**config.mk**
```make
export PLATFORM = asap7
export DESIGN_NAME = fir_sample_serializer
export DESIGN_NICKNAME = d
export VERILOG_FILES = /design/src/rtl/fir_sample_serializer.sv
export SDC_FILE = /design/constraint.sdc
export NUM_CORES = 1
export LEC_CHECK = 0
export BUFFER_PORTS_ARGS = -buffer_cell BUFx2_ASAP7_75t_R
export CAP_MARGIN = 30
export CORE_ASPECT_RATIO = 0.5
export CORE_MARGIN = 1
export CORE_UTILIZATION = 65
export CORNER = TC
export DETAILED_ROUTE_END_ITERATION = 16
export GPL_TIMING_DRIVEN = 1
export HOLD_SLACK_MARGIN = 8.0
export PLACE_DENSITY = 0.86
export RECOVER_POWER = 100
export SLEW_MARGIN = 10
export SYNTH_ARGS = -nofsm -noshare
export SYNTH_HDL_FRONTEND = slang
export SYNTH_SLANG_ARGS = --single-unit
```
**constraint.sdc**
```tcl
# times in ps, capacitances in fF
create_clock -name clk -period 435 [get_ports clk]
set_input_delay 65.25 -clock clk [delete_from_list [all_inputs] [get_ports clk]]
set_output_delay 65.25 -clock clk [all_outputs]
set_load 1 [all_outputs]
```
**src/rtl/fir_sample_serializer.sv**
```systemverilog
// fir_sample_serializer
//   Output-side transmitter for the FIR datapath. Filtered samples arrive via
//   a valid/ready handshake and are buffered in a small FIFO. Each sample is
//   shifted out MSB-first on a three-wire link (sclk, sdo, frame_n).
//
// Ports
//   clk         system clock, rising edge
//   rst_n       asynchronous active-low reset
//   in_data     sample to transmit
//   in_valid    in_data is valid
//   in_ready    FIFO has room (registered level < FIFO_DEPTH)
//   sclk        serial clock, idles low, receiver samples on rising edge
//   sdo         serial data, MSB first, 0 outside a frame
//   frame_n     low for the duration of one word
//   busy        FSM not in IDLE
//   fifo_level  number of buffered words
module fir_sample_serializer #(
  parameter int DATA_W     = 8,
  parameter int CLK_DIV    = 4,
  parameter int FIFO_DEPTH = 4
) (
  input  logic                          clk,
  input  logic                          rst_n,
  input  logic [DATA_W-1:0]             in_data,
  input  logic                          in_valid,
  output logic                          in_ready,
  output logic                          sclk,
  output logic                          sdo,
  output logic                          frame_n,
  output logic                          busy,
  output logic [$clog2(FIFO_DEPTH):0]   fifo_level
);

  localparam int AW = (FIFO_DEPTH > 1) ? $clog2(FIFO_DEPTH) : 1;
  localparam int LW = $clog2(FIFO_DEPTH) + 1;
  localparam int CW = (CLK_DIV > 1) ? $clog2(CLK_DIV) : 1;
  localparam int BW = (DATA_W > 1) ? $clog2(DATA_W) : 1;

  typedef enum logic [1:0] {IDLE, SHIFT, GAP} state_e;

  // FIFO storage and pointers
  logic [DATA_W-1:0] mem_q [FIFO_DEPTH];
  logic [AW-1:0]     wr_ptr_q, wr_ptr_d;
  logic [AW-1:0]     rd_ptr_q, rd_ptr_d;
  logic [LW-1:0]     level_q, level_d;
  logic              push, pop, empty;

  // Serializer state
  state_e            state_q, state_d;
  logic [CW-1:0]     div_q, div_d;
  logic [BW-1:0]     bit_cnt_q, bit_cnt_d;
  logic [DATA_W-1:0] shreg_q, shreg_d;
  logic              sclk_q, sclk_d;
  logic              frame_n_q, frame_n_d;
  logic              start;

  function automatic logic [AW-1:0] ptr_inc(input logic [AW-1:0] p);
    return (p == AW'(FIFO_DEPTH - 1)) ? '0 : p + AW'(1);
  endfunction

  // in_ready looks only at the registered level, never at a same-cycle pop.
  assign in_ready = (level_q < LW'(FIFO_DEPTH));
  assign empty    = (level_q == '0);
  assign push     = in_valid && in_ready;

  assign wr_ptr_d = push ? ptr_inc(wr_ptr_q) : wr_ptr_q;
  assign rd_ptr_d = pop  ? ptr_inc(rd_ptr_q) : rd_ptr_q;

  always_comb begin
    level_d = level_q;
    case ({push, pop})
      2'b10:   level_d = level_q + LW'(1);
      2'b01:   level_d = level_q - LW'(1);
      default: level_d = level_q;
    endcase
  end

  always_ff @(posedge clk) begin
    if (push) mem_q[wr_ptr_q] <= in_data;
  end

  // Next-state logic. The shift register is cleared when a frame ends so
  // sdo (its MSB) reads 0 whenever no frame is active.
  always_comb begin
    state_d   = state_q;
    div_d     = div_q;
    bit_cnt_d = bit_cnt_q;
    shreg_d   = shreg_q;
    sclk_d    = sclk_q;
    frame_n_d = frame_n_q;
    start     = 1'b0;
    pop       = 1'b0;
    case (state_q)
      IDLE: start = !empty;
      SHIFT: begin
        if (div_q == CW'(CLK_DIV - 1)) begin
          div_d = '0;
          if (!sclk_q) begin
            sclk_d = 1'b1;
          end else if (bit_cnt_q == '0) begin
            state_d   = GAP;
            sclk_d    = 1'b0;
            frame_n_d = 1'b1;
            shreg_d   = '0;
          end else begin
            // sdo only moves on the falling sclk edge
            sclk_d    = 1'b0;
            bit_cnt_d = bit_cnt_q - BW'(1);
            shreg_d   = {shreg_q[DATA_W-2:0], 1'b0};
          end
        end else begin
          div_d = div_q + CW'(1);
        end
      end
      GAP: begin
        if (div_q == CW'(CLK_DIV - 1)) begin
          div_d = '0;
          if (!empty) start = 1'b1;
          else        state_d = IDLE;
        end else begin
          div_d = div_q + CW'(1);
        end
      end
      default: state_d = IDLE;
    endcase
    // Frame launch is shared by IDLE and end-of-GAP.
    if (start) begin
      pop       = 1'b1;
      state_d   = SHIFT;
      div_d     = '0;
      bit_cnt_d = BW'(DATA_W - 1);
      shreg_d   = mem_q[rd_ptr_q];
      sclk_d    = 1'b0;
      frame_n_d = 1'b0;
    end
  end

  always_ff @(posedge clk or negedge rst_n) begin
    if (!rst_n) begin
      wr_ptr_q  <= '0;
      rd_ptr_q  <= '0;
      level_q   <= '0;
      state_q   <= IDLE;
      div_q     <= '0;
      bit_cnt_q <= '0;
      shreg_q   <= '0;
      sclk_q    <= 1'b0;
      frame_n_q <= 1'b1;
    end else begin
      wr_ptr_q  <= wr_ptr_d;
      rd_ptr_q  <= rd_ptr_d;
      level_q   <= level_d;
      state_q   <= state_d;
      div_q     <= div_d;
      bit_cnt_q <= bit_cnt_d;
      shreg_q   <= shreg_d;
      sclk_q    <= sclk_d;
      frame_n_q <= frame_n_d;
    end
  end

  assign sclk       = sclk_q;
  assign sdo        = shreg_q[DATA_W-1];
  assign frame_n    = frame_n_q;
  assign busy       = (state_q != IDLE);
  assign fifo_level = level_q;

endmodule

```
Word level (Yosys, flattened, before mapping). Memory sizes are Yosys's and may differ from the RTL's. Index checks and enable logic that the tools add are counted.

Reductions and logical operators: 18. Mux-type cells: 38. $lt $le $gt $ge: 1. Eq/ne operators: 14. $add $sub $neg: 6.

Operators by type and width (count): 2-to-1 mux 8 bit (5); 2-to-1 mux 2 bit (11); 2-to-1 mux 3 bit (5); != test 3 bit (second input constant) (5); 2-to-1 mux 1 bit (14); nonzero test 2 bit (7); == test 2 bit (second input constant) (5); AND reduction 4 bit (2); adder 2 x 1 -> 2 bit (second input constant) (3); zero test 3 bit (2); one-hot mux 2 bit (3 select lines) (1); one-hot mux 3 bit (2 select lines) (1); AND reduction 6 bit (1); subtractor 3 x 1 -> 3 bit (second input constant) (2); == test 2 x 1 -> 1 bit (second input constant) (2); != test 2 bit (second input constant) (2); adder 3 x 1 -> 3 bit (second input constant) (1); < comparator 3 bit (second input constant) (1); AND reduction 3 bit (1); zero test 2 bit (1); one-hot mux 1 bit (2 select lines) (1); AND reduction 2 bit (1); OR reduction 2 bit (1); logical AND 1 bit (1); zero test 1 bit (1).

Logic and storage cells: 87. Flip-flop bits (word level): 24. Memory bits (writable): 32. Memories: 1.

Memories: mem_q (words 4, width 8, read ports 1, clocked after Yosys merged registers in 0, write ports 1, line 42) `logic [DATA_W-1:0] mem_q [FIFO_DEPTH];`.

Longest topological paths before layout. Gate-level depths: netlist of the first run.

Depth in word-level cells: 7. Mapped depth: 7.

Worst setup path after synthesis of the first run. Ideal clock, no wire load.

Path kind: register -> register. Start: register level_q[2] (netlist: fifo_level[2]). End: memory mem_q[1][5]. Data required time: 415.0 ps. Setup slack: 176.2 ps. Cell stages (with the launch flop): 7. Buffers on the path: 1. Period minus slack after synthesis: 258.8 ps. Arrival time: 238.8 ps. Setup time: 20.0 ps. Cells stage by stage: DFFASRHQNx1 NAND2x1 NOR2x1 AND2x4 BUFx3 NOR2x1 AO21x1.

Word-level cells in the longest chain between the ends: 4.

Ends and longest elaborated chain: start, declared (line 45) `logic [LW-1:0] level_q, level_d;`; start signal, assigned (line 152) `level_q <= level_d;`; < comparator 3 bit (line 62) `assign in_ready = (level_q < LW'(FIFO_DEPTH));`; logical AND 1 bit (line 64) `assign push = in_valid && in_ready;`; 2-to-1 mux 1 bit (line 79) `if (push) mem_q[wr_ptr_q] <= in_data;`; 2-to-1 mux 1 bit (implied by the code) (line 79); end, declared (line 42).

No other way between the ends.

Worst setup path after layout of the first run.
Start: register div_q[0]. End: register shreg_q[6].

Word-level cells in the longest chain between the ends: 5. Elaborated cells on any way between the ends: 8.

Ends and longest elaborated chain: start, declared (line 50) `logic [CW-1:0] div_q, div_d;`; start signal, assigned (line 154) `div_q <= div_d;`; == test 2 bit (*) (line 96, 116); 2-to-1 mux 1 bit (line 116) `if (div_q == CW'(CLK_DIV - 1)) begin`; one-hot mux 1 bit (2 select lines) (line 93) `case (state_q)`; nonzero test 2 bit (no source line); AND reduction 3 bit (no source line); end signal, assigned (line 156) `shreg_q <= shreg_d;`; end, declared (line 52) `logic [DATA_W-1:0] shreg_q, shreg_d;`.

Mark *: on every way between the ends. The rest lies on a longest branch, timed or not. A chain may end at the register's enable or synchronous reset.

==> results.json, run 1 <==
{
  "status": "finished clean",
  "p_sw_uw": 53.1,
  "nFillCells": 313,
  "swShare": 0.248,
  "fin_skew_ps": 4.17,
  "clk_pin_slew_worst_paths_ps": 32,
  "initial_utilization": 0.664,
  "p_clk_frac": 0.375,
  "synthSimpleGateAreaFrac": 0.213,
  "fmax_mhz": 3120,
  "reg2reg_from": "div_q[0]",
  "ys_types": 31,
  "post-route-min-period_ps": 321,
  "syn_to_final_growth_pct": 7.31,
  "hold_viol": 0,
  "dpl.hpwl_um": 443,
  "drv_slew": 0,
  "seqPwrFrac": 0.600,
  "leakagePower_nw": 40.1,
  "synthAdderAreaFrac": 0,
  "gp_congestion": 0.523,
  "worstPathArrival_ps": 364,
  "antenna_cells": 0,
  "place_area_um2": 41.5,
  "fin_area_um2": 42.2,
  "rows": 20,
  "core_region_area_um2": 59.2,
  "synth_ff_type": "DFFHQNx1",
  "clock_sinks": 56,
  "yosysTopAreaCellShare": 0.237,
  "cts_setup_buffers": 0,
  "hp-class": "input pin to async pin",
  "track_usage": 0.0794,
  "cts_tree": "done",
  "avgSynthCellArea_um2": 0.141,
  "cp-startpoint": "div_q[0]",
  "tns_ps": 0,
  "crit_type": "register to register",
  "final_nets": 323,
  "netlist_top_cells_count": "AO21x1 (49), DFFHQNx1 (32), NOR2x1 (29), DFFASRHQNx1 (24), OA21x2 (17)",
  "p_int_uw": 161,
  "grt_start_max_net_pins": 25,
  "yosys_warnings": 1,
  "synth-seq-cells": 56,
  "dp.cells": 345,
  "p_comb_frac": 0.025,
  "fin_crit_sh": 0.737,
  "synthTopCellsByArea": "DFFHQNx1 (24%), DFFASRHQNx1 (23%), AO21x1 (11%)",
  "critPathMaxFanout": 15,
  "clock_latency_ps": 60,
  "firstDrtPassIters": 3,
  "rsz0062_at_grt": "false",
  "grt_pass1_vias": 2201,
  "die_y_um": 7.50,
  "clockBufferDepth": 2,
  "final_cells": 353,
  "syn_area_um2": 39.3,
  "dieArea_um2": 97.4,
  "cts_resized": 0,
  "post-synth-top-count-cell": "AO21x1",
  "syn_inst": 279,
  "num_vias": 2450,
  "vdd_drop_max_uv": 2650,
  "wire_per_inst_um": 1.73,
  "synthXorXnorAreaFrac": 0.0371,
  "cp-end-kind": "register",
  "maxSlewHeadroom": 0.508,
  "drv_cap": 0,
  "drt-total-wl_um": 609,
  "setup_viol": 0,
  "cts_made_buffers": 5,
  "io_buffers": 18,
  "cp_data_required_time_ps": 478,
  "cts_max_level": 2,
  "yosysTopAreaCell": "DFFHQNx1",
  "route.detailed.drc": 0,
  "ant_nets": 0,
  "tightest_slew_ps": 157,
  "r2r_slack_ps": 114,
  "layout-drive-gt1-share": 0.284,
  "finalCoreUtilization": 0.712,
  "synth_compound_area_frac": 0.226,
  "total_power_uw": 214,
  "grt_overflow": 0,
  "postCtsHoldBufs": 0,
  "ys_seq_area_frac": 0.469,
  "die_x_um": 13.0,
  "synth_comb_area_leader": "compound AO/OA/AOI/OAI gates",
  "root_buffer": "BUFx4",
  "cp-start-kind": "register",
  "drt_iter0_drc": 30,
  "pwr_density_cell_mw_per_mm2": 5080,
  "pin_count": 19,
  "grt_pass1_wl_um": 1010,
  "routed_via_density": 6.94,
  "async_flop_share": 0.429
}
-- cells in the final DEF, fill, tap and decap left out, drive strengths merged --
cell type and count:
AND2 16, AND3 7, AND4 5, AO21 49, AO221 1, AOI21 9
BUF 25, DFFASRHQN 24, DFFHQN 32, INV 18, NAND2 16, NAND3 1
NOR2 29, OA21 17, OA211 9, OAI21 4, OAI22 1, OR2 7
OR3 8, OR4 2, TIEHI 24, XNOR2 7, XOR2 2
-- through the flow --
stage / hold WS (ps) / setup WS (ps)
global route: 17.8 / 109
CTS: 18.3 / 144
detailed placement: 66.3 / 148
floorplan: 38.6 / 176
finish: 15.1 / 114
global placement: 65.0 / 151
-- worst paths after layout --
kind,endpoint,depth (start not counted)
max,shreg_q[6],5
max reg2reg,shreg_q[6],5
min reg2reg,bit_cnt_q[2],1
min,div_q[1],1
min in group clk,mem_q[1][4],2
max in group asynchronous,frame_n,1
-- layout make-up --
type / instances / area (µm²) / area share
Tie cell: 24 / 1.05 / 0.0249
Clock buffer: 6 / 0.685 / 0.0163
Inverter: 16 / 0.744 / 0.0176
Tap cell: 40 / 1.17 / 0.0277
Timing Repair Buffer: 19 / 1.40 / 0.0332
Multi-Input combinational cell: 190 / 18.5 / 0.439
Sequential cell: 56 / 18.4 / 0.437
Clock inverter: 2 / 0.190 / 0.00450
-- metal layers --
layer	track usage	routed length, µm	share of wire	up-vias
M1	-	-	-	975
M2	0.207	260	0.43	1346
M3	0.142	282	0.46	116
M4	0.0279	55	0.090	13
M5	0.0164	10	0.016	0
M6	0	0	0	0
M7	0	0	0	-
-- power groups by stage --
stage          clock, mW  combinational, mW  sequential, mW
2_1_floorplan          0            0.00147           0.134
3_3_place_gp           0            0.00523           0.134
3_5_place_dp           0            0.00529           0.134
4_1_cts           0.0807            0.00530           0.129
5_1_grt           0.0847            0.00584           0.129
6_report          0.0804            0.00535           0.129
-- kinds of logic after synthesis --
group	after synthesis
buf+inv	32
xor+xnor	9
compound gates	90
simple gates	91
flops	56
other cells	1
-- critical path, stage by stage, from the launching register on --
cell and delay, ps:
DFFASRHQNx1 82, NOR2x1 38, OA21x2 44, NAND2x1 75, OR3x1 39, OA21x2 22
-- state kept, by name (all words and copies together) (netlist names) --
signal and flops:
mem_q 32, shreg_q 8, bit_cnt_q 3, fifo_level 3, div_q 2, rd_ptr_q 2, state_q 2, wr_ptr_q 2
frame_n 1, sclk 1
(Power assumes the default switching activity.)
==> run 2: changes to the inputs <==
--- a/config.mk
+++ b/config.mk
@@ -5,16 +5,17 @@
 export SDC_FILE = /design/constraint.sdc
 export NUM_CORES = 1
 export LEC_CHECK = 0
+export ABC_AREA = 1
 export BUFFER_PORTS_ARGS = -buffer_cell BUFx2_ASAP7_75t_R
 export CAP_MARGIN = 30
 export CORE_ASPECT_RATIO = 0.5
 export CORE_MARGIN = 1
-export CORE_UTILIZATION = 65
+export CORE_UTILIZATION = 55
 export CORNER = TC
 export DETAILED_ROUTE_END_ITERATION = 16
 export GPL_TIMING_DRIVEN = 1
 export HOLD_SLACK_MARGIN = 8.0
-export PLACE_DENSITY = 0.86
+export PLACE_DENSITY = 0.78
 export RECOVER_POWER = 100
 export SLEW_MARGIN = 10
 export SYNTH_ARGS = -nofsm -noshare
==> constraint.sdc (replaced) <==
# times in ps, capacitances in fF
create_clock -name clk -period 290 [get_ports clk]
set_input_delay 43.5 -clock clk [delete_from_list [all_inputs] [get_ports clk]]
set_output_delay 43.5 -clock clk [all_outputs]
set_load 1 [all_outputs]
==> run 2 against run 1 <==
Net effect: via count increased by 17%; utilization decreased by 9.7 points; global-route usage decreased by 0.45 points; clock-buffer cell count decreased by 1; critical path type unchanged; sequential share of layout area decreased by 5.5 points; routed wire length increased by 17%; sequential power increased to 2.9 times the previous value; die area increased by 26%.
==> results.json, run 2 <==
{
  "cp_data_required_time_ps": 333,
  "rsz0062_at_grt": "false",
  "grt_start_max_net_pins": 25,
  "leakagePower_nw": 38.4,
  "firstDrtPassIters": 3,
  "yosysTopAreaCellShare": 0.211,
  "rows": 23,
  "crit_type": "register to register",
  "synth_comb_area_leader": "simple AND/OR/NAND/NOR gates",
  "clock_latency_ps": 60,
  "setup_viol": 0,
  "reg_top3": "mem_q (32), shreg_q (8)",
  "fmax_mhz": 3620,
  "hp-class": "input pin to async pin",
  "cts_tree": "done",
  "largest_reg_flops": 32,
  "cp-start-kind": "register",
  "fin_ws_ps": 13.8,
  "fin_crit_sh": 0.952,
  "syn_area_um2": 44.2,
  "critPathMaxFanout": 16,
  "drv_cap": 0,
  "ant_nets": 0,
  "drt_iter0_drc": 89,
  "synthXorXnorAreaFrac": 0.0181,
  "postCtsHoldBufs": 9,
  "vdd_drop_max_uv": 6330,
  "fin_skew_ps": 4.08,
  "total_power_uw": 739,
  "ys_seq_area_frac": 0.417,
  "status": "finished clean",
  "yosysTopAreaCell": "DFFHQNx1",
  "route.detailed.drc": 0,
  "pwr_density_cell_mw_per_mm2": 15300,
  "grt_pass1_vias": 2655,
  "post-route-min-period_ps": 276,
  "dpl.hpwl_um": 517,
  "die_y_um": 8.34,
  "routed_via_density": 6.65,
  "synthSimpleGateAreaFrac": 0.287,
  "drt-total-wl_um": 711,
  "clock_sinks": 56,
  "clk_pin_slew_worst_paths_ps": 30,
  "pre_cts_ws_ps": 16.7,
  "io_buffers": 18,
  "gp_congestion": 0.501,
  "clockBufferDepth": 2,
  "layout-drive-gt1-share": 0.216,
  "pin_count": 19,
  "worstPathArrival_ps": 319,
  "tns_ps": 0,
  "layout_common_cells": "INVx1 (45), NAND2x1 (41), NOR2x1 (39), AO21x1 (39)",
  "antenna_cells": 0,
  "hold_viol": 0,
  "post-synth-top-count-cell": "INVx1",
  "top_register": "mem_q",
  "cts_resized": 0,
  "synthTopCellsByArea": "DFFHQNx1 (21%), DFFASRHQNx1 (21%), NAND2x1 (8.1%)",
  "synthAdderAreaFrac": 0,
  "maxSlewHeadroom": 0.514,
  "num_vias": 2867,
  "dieArea_um2": 122,
  "cts_made_buffers": 5,
  "avgSynthCellArea_um2": 0.133,
  "drv_slew": 0,
  "tightest_slew_ps": 155,
  "cts_setup_buffers": 0,
  "synth-seq-cells": 56,
  "track_usage": 0.0749,
  "root_buffer": "BUFx4",
  "final_common_cell": "INVx1",
  "syn_inst": 332,
  "async_flop_share": 0.429,
  "core_region_area_um2": 78.5,
  "netlist_top_cells_count": "INVx1 (44), NAND2x1 (41), AO21x1 (39), NOR2x1 (37), DFFHQNx1 (32)",
  "yosys_warnings": 1,
  "ys_types": 29,
  "cts_max_level": 2,
  "wire_per_inst_um": 1.65,
  "initial_utilization": 0.563,
  "die_x_um": 14.7,
  "final_nets": 396,
  "cp-end-kind": "register",
  "timing.hold.ws_ps": 11.1,
  "grt_pass1_wl_um": 1180,
  "synth_ff_type": "DFFHQNx1",
  "grt_overflow": 0,
  "syn_to_final_growth_pct": 9.23,
  "synth_compound_area_frac": 0.191
}
==> run 2: cell types whose count changed in the layout (fill, tap and decap cells not counted), sizes merged, moves of 9 or more <==
cell	before	now
BUF	25	42
NAND2	16	46
AO21	49	39
NOR3	0	10
OA211	9	0
AND2	16	4
NOR2	29	41
OAI21	4	16
INV	18	51
==> run 2: worst paths after layout <==
path | start | end | slack [ps] | cells past startpoint
max | fifo_level[2] | rd_ptr_q[1] | 14 | 5
min in group clk | in_data[4] | mem_q[2][4] | 20 | 3
max in group asynchronous | rst_n | frame_n | 226 | 2
min | rst_n | shreg_q[4] | 11 | 2
min reg2reg | mem_q[2][1] | mem_q[2][1] | 64 | 2
max reg2reg | fifo_level[2] | rd_ptr_q[1] | 14 | 5
==> run 2: kinds of logic after synthesis <==
| kind of cell | after synthesis |
|---|---|
| compound gates | 84 |
| simple gates | 123 |
| buf+inv | 63 |
| xor+xnor | 5 |
| other cells | 1 |
| flops | 56 |
==> run 2: cell type report <==
class	count	area, µm²
Fill cell	463	30.2
Multi-Input combinational cell	212	21.8
Sequential cell	56	18.4
Timing Repair Buffer	37	2.77
Inverter	49	2.29
Tap cell	46	1.34
Tie cell	24	1.05
Clock buffer	5	0.510
Clock inverter	2	0.146
==> run 2: power by group <==
group / leakage (nW) / total, mW / internal, mW / switching, mW
Clock: 0.750 / 0.107 / 0.0346 / 0.0729
Combinational: 26.5 / 0.258 / 0.121 / 0.136
Sequential: 11.1 / 0.374 / 0.334 / 0.0401
Total: 38.4 / 0.739 / 0.490 / 0.249
==> run 2: stage by stage <==
stage,util,instance area (µm²),instances
floorplan,-,45.2,355
global placement,0.602,47.2,415
CTS,0.619,48.6,431
global route,0.615,48.3,431
finish,0.615,48.3,431
detailed placement,0.602,47.2,415
==> run 2: worst max-delay path: stages (launching register included) <==
cell	delay (ps)
DFFASRHQNx1	82
NAND3x1	42
INVx1	33
NOR2x2	47
NAND2x1	18
XOR2x2	36
==> run 2: layer usage <==
metal,up-vias,GRT usage,routed length [µm],share of wire
M1,1126,-,-,-
M2,1613,0.168,281,0.40
M3,111,0.157,363,0.51
M4,17,0.0189,46,0.065
M5,0,0.0196,19,0.027
M6,0,0,0,0
M7,-,0,0,0
